**src/rtl/multicycle_control_fsm_if.sv**
```systemverilog
// Shared instruction/data memory port between the sequencer and memory.
// The sequencer drives the strobes; memory answers with memReady.
`ifndef ALU_AND
`define ALU_AND   3'b000
`define ALU_OR    3'b001
`define ALU_ADD   3'b010
`define ALU_UNDEF 3'b011
`define ALU_SUB   3'b110
`define ALU_SLT   3'b111
`endif

interface multicycle_control_fsm_if;
  logic memReady;
  logic memRead;
  logic memWrite;
  logic memAddrSel;

  modport master (
    input  memReady,
    output memRead,
    output memWrite,
    output memAddrSel
  );

  modport slave (
    output memReady,
    input  memRead,
    input  memWrite,
    input  memAddrSel
  );
endinterface

```
**src/rtl/multicycle_control_fsm.sv**
```systemverilog
// Multi-cycle MIPS32 sequencer: FETCH/DECODE/EXEC/MEM/WB over one
// shared memory port, with wait timeout, sticky traps and retire count.
`ifndef ALU_AND
`define ALU_AND   3'b000
`define ALU_OR    3'b001
`define ALU_ADD   3'b010
`define ALU_UNDEF 3'b011
`define ALU_SUB   3'b110
`define ALU_SLT   3'b111
`endif

module multicycle_control_fsm #(
  parameter int unsigned MEM_TIMEOUT = 15
) (
  input  logic        clk,
  input  logic        rst,
  input  logic        run,
  input  logic [5:0]  opc,
  input  logic [5:0]  func,
  input  logic        zero,
  multicycle_control_fsm_if.master mem,
  output logic [2:0]  state,
  output logic        pcWrite,
  output logic [1:0]  pcSrc,
  output logic        irWrite,
  output logic        aluSrcA,
  output logic [1:0]  aluSrcB,
  output logic [2:0]  aluFunc,
  output logic        rfWriteEnable,
  output logic        rfWriteAddrSel,
  output logic [1:0]  rfWriteDataSel,
  output logic        invOpcode,
  output logic        memErr,
  output logic        halted,
  output logic [31:0] retired
);

  localparam logic [2:0] S_IDLE   = 3'd0;
  localparam logic [2:0] S_FETCH  = 3'd1;
  localparam logic [2:0] S_DECODE = 3'd2;
  localparam logic [2:0] S_EXEC   = 3'd3;
  localparam logic [2:0] S_MEM    = 3'd4;
  localparam logic [2:0] S_WB     = 3'd5;
  localparam logic [2:0] S_TRAP   = 3'd6;

  localparam logic [5:0] OP_R   = 6'h00;
  localparam logic [5:0] OP_J   = 6'h02;
  localparam logic [5:0] OP_BEQ = 6'h04;
  localparam logic [5:0] OP_BNE = 6'h05;
  localparam logic [5:0] OP_LW  = 6'h23;
  localparam logic [5:0] OP_SW  = 6'h2B;

  localparam logic [7:0] TMO_LAST = 8'(MEM_TIMEOUT - 1);

  logic [2:0]  state_q, state_d;
  logic [5:0]  op_q, op_d;
  logic [5:0]  fn_q, fn_d;
  logic [7:0]  wait_q, wait_d;
  logic [31:0] retired_q, retired_d;
  logic        inv_q, inv_d;
  logic        merr_q, merr_d;

  logic [5:0] op;
  logic [5:0] fn;
  logic [2:0] r_alu;
  logic       r_ok;
  logic       is_r, is_j, is_beq, is_bne;
  logic       is_lw, is_sw, legal;
  logic       waiting, tmo, retire;
  logic [2:0] boundary;
  logic       mem_rd, mem_wr, mem_as;

  // IR is valid in DECODE; later states see only the latched copy
  assign op = (state_q == S_DECODE) ? opc : op_q;
  assign fn = (state_q == S_DECODE) ? func : fn_q;

  assign is_r   = (op == OP_R);
  assign is_j   = (op == OP_J);
  assign is_beq = (op == OP_BEQ);
  assign is_bne = (op == OP_BNE);
  assign is_lw  = (op == OP_LW);
  assign is_sw  = (op == OP_SW);

  always_comb begin
    r_alu = `ALU_UNDEF;
    r_ok  = 1'b0;
    case (fn)
      6'h20: begin r_alu = `ALU_ADD; r_ok = 1'b1; end
      6'h22: begin r_alu = `ALU_SUB; r_ok = 1'b1; end
      6'h24: begin r_alu = `ALU_AND; r_ok = 1'b1; end
      6'h25: begin r_alu = `ALU_OR;  r_ok = 1'b1; end
      6'h2A: begin r_alu = `ALU_SLT; r_ok = 1'b1; end
      default: ;
    endcase
  end

  assign legal = (is_r & r_ok) | is_j | is_beq
               | is_bne | is_lw | is_sw;

  assign waiting  = (state_q == S_FETCH) | (state_q == S_MEM);
  assign tmo      = waiting & ~mem.memReady & (wait_q == TMO_LAST);
  assign boundary = run ? S_FETCH : S_IDLE;

  always_comb begin
    state_d        = state_q;
    inv_d          = inv_q;
    merr_d         = merr_q;
    retire         = 1'b0;
    pcWrite        = 1'b0;
    pcSrc          = 2'd0;
    irWrite        = 1'b0;
    mem_rd         = 1'b0;
    mem_wr         = 1'b0;
    mem_as         = 1'b0;
    aluSrcA        = 1'b0;
    aluSrcB        = 2'd0;
    aluFunc        = `ALU_UNDEF;
    rfWriteEnable  = 1'b0;
    rfWriteAddrSel = 1'b0;
    rfWriteDataSel = 2'd0;
    halted         = 1'b0;
    case (state_q)
      S_IDLE: begin
        if (run) state_d = S_FETCH;
      end
      S_FETCH: begin
        mem_rd  = 1'b1;
        aluSrcB = 2'd1;
        aluFunc = `ALU_ADD;
        if (mem.memReady) begin
          irWrite = 1'b1;
          pcWrite = 1'b1;
          state_d = S_DECODE;
        end else if (tmo) begin
          merr_d  = 1'b1;
          state_d = S_TRAP;
        end
      end
      S_DECODE: begin
        aluSrcB = 2'd3;
        aluFunc = `ALU_ADD;
        if (!legal) begin
          inv_d   = 1'b1;
          state_d = S_TRAP;
        end else if (is_j) begin
          pcWrite = 1'b1;
          pcSrc   = 2'd2;
          retire  = 1'b1;
          state_d = boundary;
        end else begin
          state_d = S_EXEC;
        end
      end
      S_EXEC: begin
        aluSrcA = 1'b1;
        unique case (1'b1)
          is_r: begin
            aluFunc = r_alu;
            state_d = S_WB;
          end
          is_lw, is_sw: begin
            aluSrcB = 2'd2;
            aluFunc = `ALU_ADD;
            state_d = S_MEM;
          end
          default: begin
            aluFunc = `ALU_SUB;
            pcSrc   = 2'd1;
            pcWrite = is_beq ? zero : ~zero;
            retire  = 1'b1;
            state_d = boundary;
          end
        endcase
      end
      S_MEM: begin
        mem_as = 1'b1;
        mem_rd = is_lw;
        mem_wr = is_sw;
        if (mem.memReady) begin
          if (is_lw) begin
            state_d = S_WB;
          end else begin
            retire  = 1'b1;
            state_d = boundary;
          end
        end else if (tmo) begin
          merr_d  = 1'b1;
          state_d = S_TRAP;
        end
      end
      S_WB: begin
        rfWriteEnable = 1'b1;
        if (is_lw) rfWriteDataSel = 2'd1;
        else       rfWriteAddrSel = 1'b1;
        retire  = 1'b1;
        state_d = boundary;
      end
      S_TRAP: begin
        halted = 1'b1;
      end
      default: begin
        state_d = S_IDLE;
      end
    endcase
  end

  always_comb begin
    op_d      = (state_q == S_DECODE) ? opc : op_q;
    fn_d      = (state_q == S_DECODE) ? func : fn_q;
    retired_d = retired_q + {31'd0, retire};
    wait_d    = 8'd0;
    if (waiting && !mem.memReady && state_d == state_q)
      wait_d = wait_q + 8'd1;
  end

  always_ff @(posedge clk or negedge rst) begin
    if (!rst) begin
      state_q   <= S_IDLE;
      op_q      <= 6'd0;
      fn_q      <= 6'd0;
      wait_q    <= 8'd0;
      retired_q <= 32'd0;
      inv_q     <= 1'b0;
      merr_q    <= 1'b0;
    end else begin
      state_q   <= state_d;
      op_q      <= op_d;
      fn_q      <= fn_d;
      wait_q    <= wait_d;
      retired_q <= retired_d;
      inv_q     <= inv_d;
      merr_q    <= merr_d;
    end
  end

  assign mem.memRead    = mem_rd;
  assign mem.memWrite   = mem_wr;
  assign mem.memAddrSel = mem_as;
  assign state          = state_q;
  assign invOpcode      = inv_q;
  assign memErr         = merr_q;
  assign retired        = retired_q;

endmodule

```
**src/flat_wrapper.sv**
```systemverilog
// flat-port wrapper written by rule: the top's interface ports become plain ports
module multicycle_control_fsm_flat 
#(
  parameter int unsigned MEM_TIMEOUT = 15
)
  (clk, rst, run, opc, func, zero, state, pcWrite, pcSrc, irWrite, aluSrcA, aluSrcB, aluFunc, rfWriteEnable, rfWriteAddrSel, rfWriteDataSel, invOpcode, memErr, halted, retired, mem_memReady, mem_memRead, mem_memWrite, mem_memAddrSel);
  multicycle_control_fsm_if mem_i ();
  input  logic clk;
  input  logic rst;
  input  logic run;
  input  logic [5:0] opc;
  input  logic [5:0] func;
  input  logic zero;
  output logic [2:0] state;
  output logic pcWrite;
  output logic [1:0] pcSrc;
  output logic irWrite;
  output logic aluSrcA;
  output logic [1:0] aluSrcB;
  output logic [2:0] aluFunc;
  output logic rfWriteEnable;
  output logic rfWriteAddrSel;
  output logic [1:0] rfWriteDataSel;
  output logic invOpcode;
  output logic memErr;
  output logic halted;
  output logic [31:0] retired;
  input wire logic [$bits(mem_i.memReady)-1:0] mem_memReady;
  output wire logic [$bits(mem_i.memRead)-1:0] mem_memRead;
  output wire logic [$bits(mem_i.memWrite)-1:0] mem_memWrite;
  output wire logic [$bits(mem_i.memAddrSel)-1:0] mem_memAddrSel;
  assign mem_i.memReady = mem_memReady;
  assign mem_memRead = mem_i.memRead;
  assign mem_memWrite = mem_i.memWrite;
  assign mem_memAddrSel = mem_i.memAddrSel;
  multicycle_control_fsm #(.MEM_TIMEOUT(MEM_TIMEOUT)) u_core (.clk(clk), .rst(rst), .run(run), .opc(opc), .func(func), .zero(zero), .mem(mem_i), .state(state), .pcWrite(pcWrite), .pcSrc(pcSrc), .irWrite(irWrite), .aluSrcA(aluSrcA), .aluSrcB(aluSrcB), .aluFunc(aluFunc), .rfWriteEnable(rfWriteEnable), .rfWriteAddrSel(rfWriteAddrSel), .rfWriteDataSel(rfWriteDataSel), .invOpcode(invOpcode), .memErr(memErr), .halted(halted), .retired(retired));
endmodule
```
**config.mk**
```make
export PLATFORM = ihp-sg13g2
export DESIGN_NAME = multicycle_control_fsm_flat
export DESIGN_NICKNAME = d
export VERILOG_FILES = /design/src/rtl/multicycle_control_fsm_if.sv /design/src/rtl/multicycle_control_fsm.sv /design/src/flat_wrapper.sv
export SDC_FILE = /design/constraint.sdc
export NUM_CORES = 1
export LEC_CHECK = 0
export BUFFER_PORTS_ARGS = -buffer_cell sg13g2_buf_4
export CAP_MARGIN = 20
export CORE_ASPECT_RATIO = 0.9
export CORE_UTILIZATION = 44
export CTS_CLUSTER_DIAMETER = 120
export DETAILED_ROUTE_END_ITERATION = 16
export PLACE_DENSITY = 0.73
export SLEW_MARGIN = 20
export SYNTH_ARGS = -nofsm -noshare
export SYNTH_HDL_FRONTEND = slang
export SYNTH_SLANG_ARGS = --single-unit
```
**constraint.sdc**
```tcl
create_clock -name clk -period 3.4 [get_ports clk]
set_input_delay 0.17 -clock clk [delete_from_list [all_inputs] [get_ports clk]]
set_output_delay 0.17 -clock clk [all_outputs]
set_load 0.02 [all_outputs]
```
==> results of run 1 <==
[cell usage in the layout, fill, tap and decap left out, drive strengths merged]
master | synthesis | final
nand3 | 11 | 11
a21oi | 5 | 5
nor2b | 11 | 11
nor3 | 22 | 22
dfrbpq | 57 | 57
buf | 10 | 105
and2 | 1 | 1
inv | 26 | 33
and3 | 6 | 6
or2 | 6 | 6
xnor2 | 21 | 21
tielo | 1 | 1
a221oi | 2 | 2
o21ai | 16 | 16
nand4 | 12 | 12
mux2 | 16 | 16
or3 | 3 | 3
nand2 | 20 | 20
a21o | 5 | 5
a22oi | 4 | 4
and4 | 2 | 2
xor2 | 20 | 20
nand3b | 2 | 2
nor2 | 32 | 32
nor4 | 13 | 13
nand2b | 10 | 10
[area by class of cell]
class                   instances  area share [%]
clock buffers                  17            5.44
tie cells                       1           0.101
clock inverters                 7           0.529
flip-flops and latches         57            38.8
multi-input cells             240            37.2
inverters                      26            1.97
repair buffers                 88            15.9
[sequential cells by signal, summed over array words and instances, names as in the netlist]
| register | flops |
|---|---|
| u_core.wait_q | 8 |
| u_core.memErr | 1 |
| u_core.fn_q | 6 |
| u_core.retired | 32 |
| u_core.invOpcode | 1 |
| u_core.state | 3 |
| u_core.op_q | 6 |
[power groups by stage]
stage                     Clock [uW]  Combinational [uW]  Sequential [uW]
final                            559                 616             1170
after global routing             602                 677             1190
after CTS                        567                 623             1170
after detailed placement           0                 617             1180
after global placement             0                 612             1180
after floorplan                    0                 382             1180
[cells by family after synthesis]
family	Yosys count
AND/OR/NAND/NOR	151
flip-flops	57
XOR/XNOR	41
buffers and inverters	36
AO/OA/AOI/OAI	32
multiplexers	16
other	1
[per-stage QoR]
step / util [%] / hold slack (ns) / area, sq um / instances / power (uW)
after floorplan: - / 0.266 / 5740 / 334 / 1560
after global placement: 53.3 / 0.275 / 6770 / 412 / 1790
after detailed placement: 53.3 / 0.271 / 6770 / 412 / 1800
after CTS: 56.7 / 0.0244 / 7200 / 436 / 2360
after global routing: 56.7 / 0.00942 / 7200 / 436 / 2470
final: 56.7 / 0.0335 / 7200 / 436 / 2350
[final timing paths]
check	endpoint
worst max-delay path	aluFunc[0]
worst min-delay path	u_core.op_q[2]
worst max register to register	u_core.retired[4]
worst min register to register	u_core.retired[31]
max in group asynchronous	u_core.fn_q[1]
min in group asynchronous	u_core.retired[12]
[synthesized netlist by cell type (3+ instances only)]
cell type   n  share of area (%)
or3_1       3               0.66
nor4_2      8                3.0
nand3_1    11                1.7
and3_1      6                1.3
buf_1       5               0.63
nor3_1     21                3.3
a22oi_1     4               0.76
nand4_1    12                2.3
nor4_1      5               0.95
nor2_1     32                4.0
mux2_1     16                5.1
nand2_1    20                2.5
nor2b_1    10                1.6
xor2_1     20                5.1
a21oi_1     5               0.79
or2_1       6               0.95
xnor2_1    21                5.3
a21o_1      5                1.1
dfrbpq_1   57                 49
nand2b_1   10                1.6
o21ai_1    16                2.5
inv_1      26                2.5
[critical path, cell delays in order, from the launching register on]
cell	delay (ns)
dfrbpq_1	0.26
nor2b_2	0.21
nand2_1	0.26
buf_1	0.24
mux2_1	0.19
nand3b_1	0.08
nand3_1	0.08
o21ai_1	0.15
buf_4	0.15
[per-layer routing]
layer   part of all wire (%)  vias to the layer above  global-route usage (%)
Metal5                     0                        -                       0
Metal4                   2.7                        0                   0.126
Metal2                    49                     1156                    16.7
Metal3                    49                       46                    12.1
Metal1                     -                     1385                       -
==> results.md, run 1 <==
- Vias in the first global route: 2813
- Max-Cap Viols: 0
- Compound-Gate Fraction of Synth Area: 5.68%
- CTS root buf: buf_4
- CP endpoint kind: output pin
- Final setup vio count: 0
- Vias per Instance: 5.93
- Hpwl dp: 8780 um
- Clk sinks: 57
- Mapped Cells: 334
- Syn_area_per_cell: 17.2 sq um
- CP required: 3.23 ns
- Io pins: 72
- FMAX: 0.470 GHz
- Cts bufs inserted: 17
- Worst-case reg-to-reg path depth: 10
- Yosys reg bits: 57
- Outcome: finished with violations
- Flop pwr share: 49.9%
- Area Overhead vs Synth: 25.3%
- Die area: 22300 sq um
- Well Taps: 0
- Start-to-end type of the worst setup path: reg -> out
- Final WL: 10800 um
- CTS H-tree depth: 4
- Cell Pwr Density: 326 nW/um^2
- Gr usage total: 7.09%
- Worst vdd ir: 4490 uV
- Hold path cells: 3
- Die Wd: 155 um
- Synth warn: 1
- Net count, final: 448
- DRT Pass-1 Iters: 4
- ANT nets after route: 0
- Worst reg2reg path startpoint: u_core.state[2]
- Post CTS Setup Buffer Count: 0
- Synth cell types: 32
- Synthesized cell area: 5740 sq um
- Max-fanout violation count: 1
- Xor-xnor portion of the synthesized cell area: 10.4%
- Area of the multi-input gates: 2680 sq um
- Leakage: 0.391 uW
- Sequential Area: 2790 sq um
- WL Metal4: 290 um
- WP data arrival: 1.96 ns
- Initial core utilization: 45.2%
- Vias: 2587
- Clock share of power: 23.8%
- Failing checks: max-fanout violations
- Worst hold path startpoint: opc[2]
- Primary flip-flop cell chosen by synthesis mapping: dfrbpq_1
- First-pass GRT wire length: 17700 um
- Unrepaired setup endpoints after global routing: false
- Part of the cycle the worst path needs: 62.5%
- DP Worst Slack: 1.39 ns
- Syn nets: 351
- Final count of pins violating max slew: 0
- CTS tree: built
- Pint: 1730 uW
- Clock Path Buffers: 2
- 1st-iter DRT viols: 156
- Critical Path Start Type: register
- Switching share of power: 26.2%
- Multiplexer area fraction after synthesis: 5.05%
- Worst-path fanout max: 8
- Metal3 WL post-DR: 5250 um
- Clock Skew: 0.00351 ns
- # rows: 28
- Setup crit start: u_core.state[1]
- Worst-path clk slew: 0.03 ns
- Aggregate negative setup slack: 0 ns
- Port Buffer Count: 70
- Final Wtd Congestion: 0.509
- Hold Path Class: in -> reg
- Logic pwr share: 26.3%
- Clock Latency Late Sink: 0.33 ns
- Register area share after synthesis: 48.6%
- Slew HR: 84.0%
- CORE AREA: 12700 sq um
- Diode count: 0
- Fin crit period: 2.13 ns
- Worst-margin pin slew: 0.401 ns
- R2r setup slk: 1.38 ns
- Resized cells post-CTS: 0
- Largest net degree at the start of global routing: 17
- DRC Markers: 0
- Main combinational cell family by area after synthesis: simple AND/OR/NAND/NOR gates
- Average wire per standard cell: 24.8 um
- # hold bufs at CTS: 0
- Fraction of layout cells with a size suffix above 1: 22.2%
- Initial antenna violation count: 0
- Fin worst setup slack: 1.27 ns
- Fill cells: 690
- Sw Pwr: 615 uW
- Simple-gate share of the synthesized area: 25.6%
- Final count of hold timing violations: 0
- Chip Height: 143 um
- Metal2 WL: 5250 um
- Grt total ovfl: 0
Note: power is estimated with default switching activity, not from simulation.
==> run 2, diff against run 1 <==
- PLACE_DENSITY: 0.73 -> 0.76
- clock period: 3.4 -> 1.8 ns (I/O delays scaled with it)
==> run 2 against run 1 <==
Against the previous run:
- the flow still finishes with violations (max-fanout violations)
- critical endpoint is now pcWrite
- non-clock buffer count is 25 higher
- largest power group unchanged
- clock power is 88% higher
- hold slack worse by 0.0029 ns
- via count is 3.5% higher
==> results.md, run 2 (synthesis gave the netlist of run 1 again) <==
- Clock Path Buffers: 2
- Hold Path Class: in -> reg
- Vias per Instance: 5.81
- Slew HR: 83.7%
- Leakage: 0.381 uW
- # rows: 28
- Clock Latency Late Sink: 0.32 ns
- Worst path max stage delay: 0.22 ns
- Unrepaired setup endpoints after global routing: false
- WP data arrival: 1.59 ns
- Diode count: 0
- Hold worst-path end: u_core.state[1]
- Worst-path fanout max: 7
- Worst vdd ir: 10300 uV
- Uppermost routed layer: Metal4
- Cell Pwr Density: 597 nW/um^2
- Clock Skew: 0.00437 ns
- Leading cell type in the layout, fill and taps excluded: buf_4
- CORE AREA: 12700 sq um
- Fin util: 59.3%
- Net count, final: 473
- Vias in the first global route: 2757
- Final setup vio count: 0
- FMAX: 0.596 GHz
- Start-to-end type of the worst setup path: reg -> out
- CTS H-tree depth: 4
- Commonest cells after routing, fill and taps aside: buf_4, dfrbpq_1, inv_1
- Final count of pins violating max slew: 0
- Placed inst area: 6840 sq um
- Largest net degree at the start of global routing: 17
- Worst-margin pin slew: 0.409 ns
- WL Metal4: 321 um
- Largest register FFs: 32
- Worst reg2reg path startpoint: u_core.retired[1]
- Top delay family on crit path: buffers and inverters
- ANT nets after route: 0
- Port Buffer Count: 70
- Die area: 22300 sq um
- Critical Path Most Common Cell: o21ai_1
- CP endpoint kind: output pin
- Worst hold path startpoint: mem_memReady
- Worst-path clk slew: 0.03 ns
- Cts bufs inserted: 17
- Fin worst setup slack: 0.123 ns
- Average wire per standard cell: 24.5 um
- Fraction of layout cells with a size suffix above 1: 23.4%
- Reg-to-Reg End: u_core.retired[24]
- Metal3 WL post-DR: 4150 um
- Hpwl dp: 8550 um
- Final WL: 11300 um
- Aggregate negative setup slack: 0 ns
- Io pins: 72
- Gr usage total: 7.24%
- CTS root buf: buf_4
- CTS tree: built
- Critical Path Start Type: register
- Max-Cap Viols: 0
- DP Worst Slack: 0.153 ns
- Grt total ovfl: 0
- DRT Pass-1 Iters: 4
- CP required: 1.71 ns
- Worst Path Buf+Inv: 3
- Failing checks: max-fanout violations
- Outcome: finished with violations
- Crit-path cells: buf_2 > nand2b_2 > nor2_2 > buf_1 > nor3_1 > o21ai_1 > xnor2_1 > o21ai_1 > buf_4
- Vias: 2677
- Initial antenna violation count: 0
- Slowest-stage cell, CP: dfrbpq_2
- Worst-case reg-to-reg path depth: 8
- R2r setup slk: 0.15 ns
- Well Taps: 0
- Clk sinks: 57
- First-pass GRT wire length: 18300 um
- Metal2 WL: 6820 um
- Fin crit period: 1.68 ns
- Total power: 4500 uW
- Area Overhead vs Synth: 31.1%
- Part of the cycle the worst path needs: 93.2%
- Die Wd: 155 um
- Final count of hold timing violations: 0
- Cell area after layout: 7530 sq um
- DRC Markers: 0
- Max-fanout violation count: 1
- Initial core utilization: 45.2%
- Chip Height: 143 um
- Final Wtd Congestion: 0.454
- Hold path cells: 3
- 1st-iter DRT viols: 210
==> run 2: changes by cell type in the layout (fill, tap and decap cells not counted) <==
cell,delta
buf_2,+5
buf_4,+1
dfrbpq_1,-1
nor2_2,+2
nand2b_1,-1
nand2_1,-1
buf_1,+6
dfrbpq_2,+1
nand2b_2,+1
nand2_2,+1
nor2_1,-2
dlygate4sd3_1,+13
==> run 2: routing by layer <==
layer | GRT usage [%] | up-vias
Metal3 | 9.63 | 65
Metal4 | 0.126 | 0
Metal5 | 0 | -
Metal2 | 20.7 | 1175
Metal1 | - | 1437
==> run 2: worst register-to-register path, stage delays in order (launching register included) <==
cell,delay (ns)
dfrbpq_1,0.23
nand4_1,0.14
buf_4,0.11
nor4_2,0.18
nand3_1,0.19
or2_1,0.21
buf_1,0.17
nor4_2,0.15
xor2_1,0.14
==> run 2: power breakdown <==
part	switching [uW]	internal, uW
registers	173	2040
clock network	374	679
logic	633	603
==> run 2: stage by stage <==
step	cells	hold slack [ns]
6_report	461	0.0305
5_1_grt	461	0.0225
4_1_cts	460	0.0183
3_5_place_dp	421	0.273
3_3_place_gp	421	0.271
2_1_floorplan	334	0.186
==> run 2: how the worst max path moves through the flow <==
stage,startpoint,to,slack [ns],depth (start not counted)
final,u_core.state[0],pcWrite,0.12,9
after detailed placement,u_core.retired[3],u_core.retired[24],0.15,7
after CTS,u_core.state[0],pcWrite,0.02,9
after global placement,u_core.retired[3],u_core.retired[24],0.23,7
after global routing,u_core.retired[1],u_core.retired[24],0.01,8
after floorplan,u_core.state[1],u_core.state[2],0.34,7
==> run 2: area by class of cell <==
cell class	count	area [sq um]
clock buffers	17	392
clock inverters	7	38.1
fillers	648	5170
inverters	26	142
multi-input cells	240	2700
flip-flops and latches	57	2790
tie cells	1	7.26
repair buffers	113	1460
==> run 2: timing repair <==
item	in CTS	in global routing
pin swaps	1	1
gates resized for setup	1	7
endpoints found under the setup margin	1	12
hold buffers	13	0
setup buffers	2	1
endpoints found under the hold margin	17	0
==> run 3, diff against run 2 <==
- PLACE_DENSITY: 0.76 -> 0.73
- clock period: 1.8 -> 1.58 ns (I/O delays scaled with it)
==> run 3 against run 2 <==
Against the previous run:
- the flow finishes with violations (max-fanout violations, negative setup slack)
- power grew 20%
- non-clock buffer count grew 44
- clock power grew 15%
- utilization grew 3.5 points
- critical path depth up 5
- hold slack got worse by 0.0031 ns
- flip-flop and latch count unchanged
- design area grew 5.9%
- clock skew barely moved
- routed wire length grew 10%
==> results.md, run 3 (synthesis gave the netlist of run 1 again) <==
- Hpwl dp: 9210 um
- Fin worst setup slack: -0.0253 ns
- ANT nets after route: 0
- Failing checks: max-fanout violations, negative setup slack
- Initial core utilization: 45.2%
- WP data arrival: 1.81 ns
- Worst vdd ir: 10400 uV
- Fin util: 62.8%
- Initial antenna violation count: 0
- WL Metal4: 554 um
- Clk sinks: 57
- Vias per Instance: 5.68
- Slew HR: 89.8%
- CTS H-tree depth: 4
- Final count of hold timing violations: 0
- Io pins: 72
- Part of the cycle the worst path needs: 102%
- Net count, final: 517
- Worst reg2reg path startpoint: u_core.state[1]
- Final count of pins violating max slew: 0
- Cts bufs inserted: 17
- Metal3 WL post-DR: 5650 um
- FMAX: 0.623 GHz
- DRC Markers: 0
- Fraction of layout cells with a size suffix above 1: 24.8%
- Area Overhead vs Synth: 38.9%
- Worst hold path startpoint: run
- Unrepaired setup endpoints after global routing: true
- CP endpoint kind: register
- Fin crit period: 1.61 ns
- Chip Height: 143 um
- Max-Cap Viols: 0
- Leading cell type in the layout, fill and taps excluded: buf_4
- Gr busiest metal: Metal2
- Average wire per standard cell: 24.7 um
- Commonest cells after routing, fill and taps aside: buf_4, buf_1, dfrbpq_1
- Outcome: finished with violations
- Gr usage total: 7.68%
- Hold Path Class: in -> reg
- Leakage: 0.355 uW
- Final setup vio count: 2
- Clock Latency Late Sink: 0.33 ns
- # rows: 28
- CTS root buf: buf_4
- Start-to-end type of the worst setup path: reg -> reg
- Diode count: 0
- Die Wd: 155 um
- CP required: 1.78 ns
- Clock Path Buffers: 2
- Largest net degree at the start of global routing: 17
- Metal2 Use GR: 18.8%
- Total power: 5410 uW
- Worst-margin pin slew: 0.255 ns
- Die area: 22300 sq um
- 1st-iter DRT viols: 255
- Cell Pwr Density: 677 nW/um^2
- Largest register FFs: 32
- Grt total ovfl: 0
- Port Buffer Count: 70
- DRT Pass-1 Iters: 4
- Clock Skew: 0.00429 ns
- Final Wtd Congestion: 0.511
- Final WL: 12500 um
- Vias in the first global route: 2942
- Well Taps: 0
- Worst-path fanout max: 6
- CORE AREA: 12700 sq um
- Metal2 WL: 6270 um
- Metal3 Use GR: 12.5%
- Vias: 2870
- Global Route Metal4 Usage: 0.190%
- Setup crit start: u_core.state[1]
- First-pass GRT wire length: 19000 um
- CTS tree: built
- Critical Path Start Type: register
- Max-fanout violation count: 1
- Worst-path clk slew: 0.03 ns
## run 3: worst max-delay path, stage by stage, from the launching register on
cell,delay (ns)
dfrbpq_2,0.20
nor2b_2,0.17
buf_1,0.10
a21o_1,0.12
o21ai_1,0.09
buf_1,0.08
buf_1,0.06
buf_1,0.06
buf_1,0.07
buf_1,0.07
buf_1,0.06
buf_1,0.06
nand2b_1,0.06
nand4_1,0.20
nand2b_1,0.08
## run 3: cell type report
class | count | area (sq um)
clock buffers | 17 | 392
clock inverters | 7 | 38.1
fillers | 636 | 4720
inverters | 26 | 147
multi-input cells | 240 | 2730
flip-flops and latches | 57 | 2800
tie cells | 1 | 7.26
repair buffers | 157 | 1870
## run 3: layer usage
layer / vias up / part of all wire, %
Metal1: 1528 / -
Metal2: 1266 / 50
Metal3: 76 / 45
Metal4: 0 / 4.4
Metal5: - / 0
## run 3: report_power, final
part | internal, uW | switching (uW) | total (uW)
Clock | 774 | 433 | 1210
Sequential | 2330 | 197 | 2520
Combinational | 848 | 826 | 1670
Total | 3950 | 1460 | 5410
## run 3: final timing paths
kind | to | cells after the start | slack, ns
setup / recovery | u_core.invOpcode | 14 | -0.03
hold / removal | u_core.state[0] | 4 | 0.03
min in group asynchronous | u_core.retired[18] | 2 | 0.32
hold reg to reg | u_core.retired[31] | 1 | 0.29
max in group asynchronous | u_core.fn_q[5] | 4 | 0.73
setup reg to reg | u_core.invOpcode | 14 | -0.03
## run 3: through the flow
| step | setup WS (ns) | instance area (sq um) | std cells | hold WS, ns | setup TNS [ns] |
|---|---|---|---|---|---|
| finish | -0.0253 | 7980 | 505 | 0.0275 | -0.0501 |
| global route | -0.129 | 7980 | 505 | 0.00587 | -1.57 |
| CTS | -0.00403 | 7640 | 471 | 0.0180 | -0.00403 |
| detailed placement | 0.0445 | 6920 | 431 | 0.278 | 0 |
| global placement | 0.0770 | 6920 | 431 | 0.260 | 0 |
| floorplan | 0.121 | 5740 | 334 | 0.175 | 0 |
## run 3: repair_timing
| item | 4_1_cts | 5_1_grt |
|---|---|---|
| gates cloned | 0 | 0 |
| setup buffers | 3 | 34 |
| hold endpoints to repair | 15 | 0 |
| hold buffers | 13 | 0 |
| setup endpoints to repair | 5 | 22 |
| gates resized for setup | 13 | 20 |
| pin swaps | 4 | 16 |
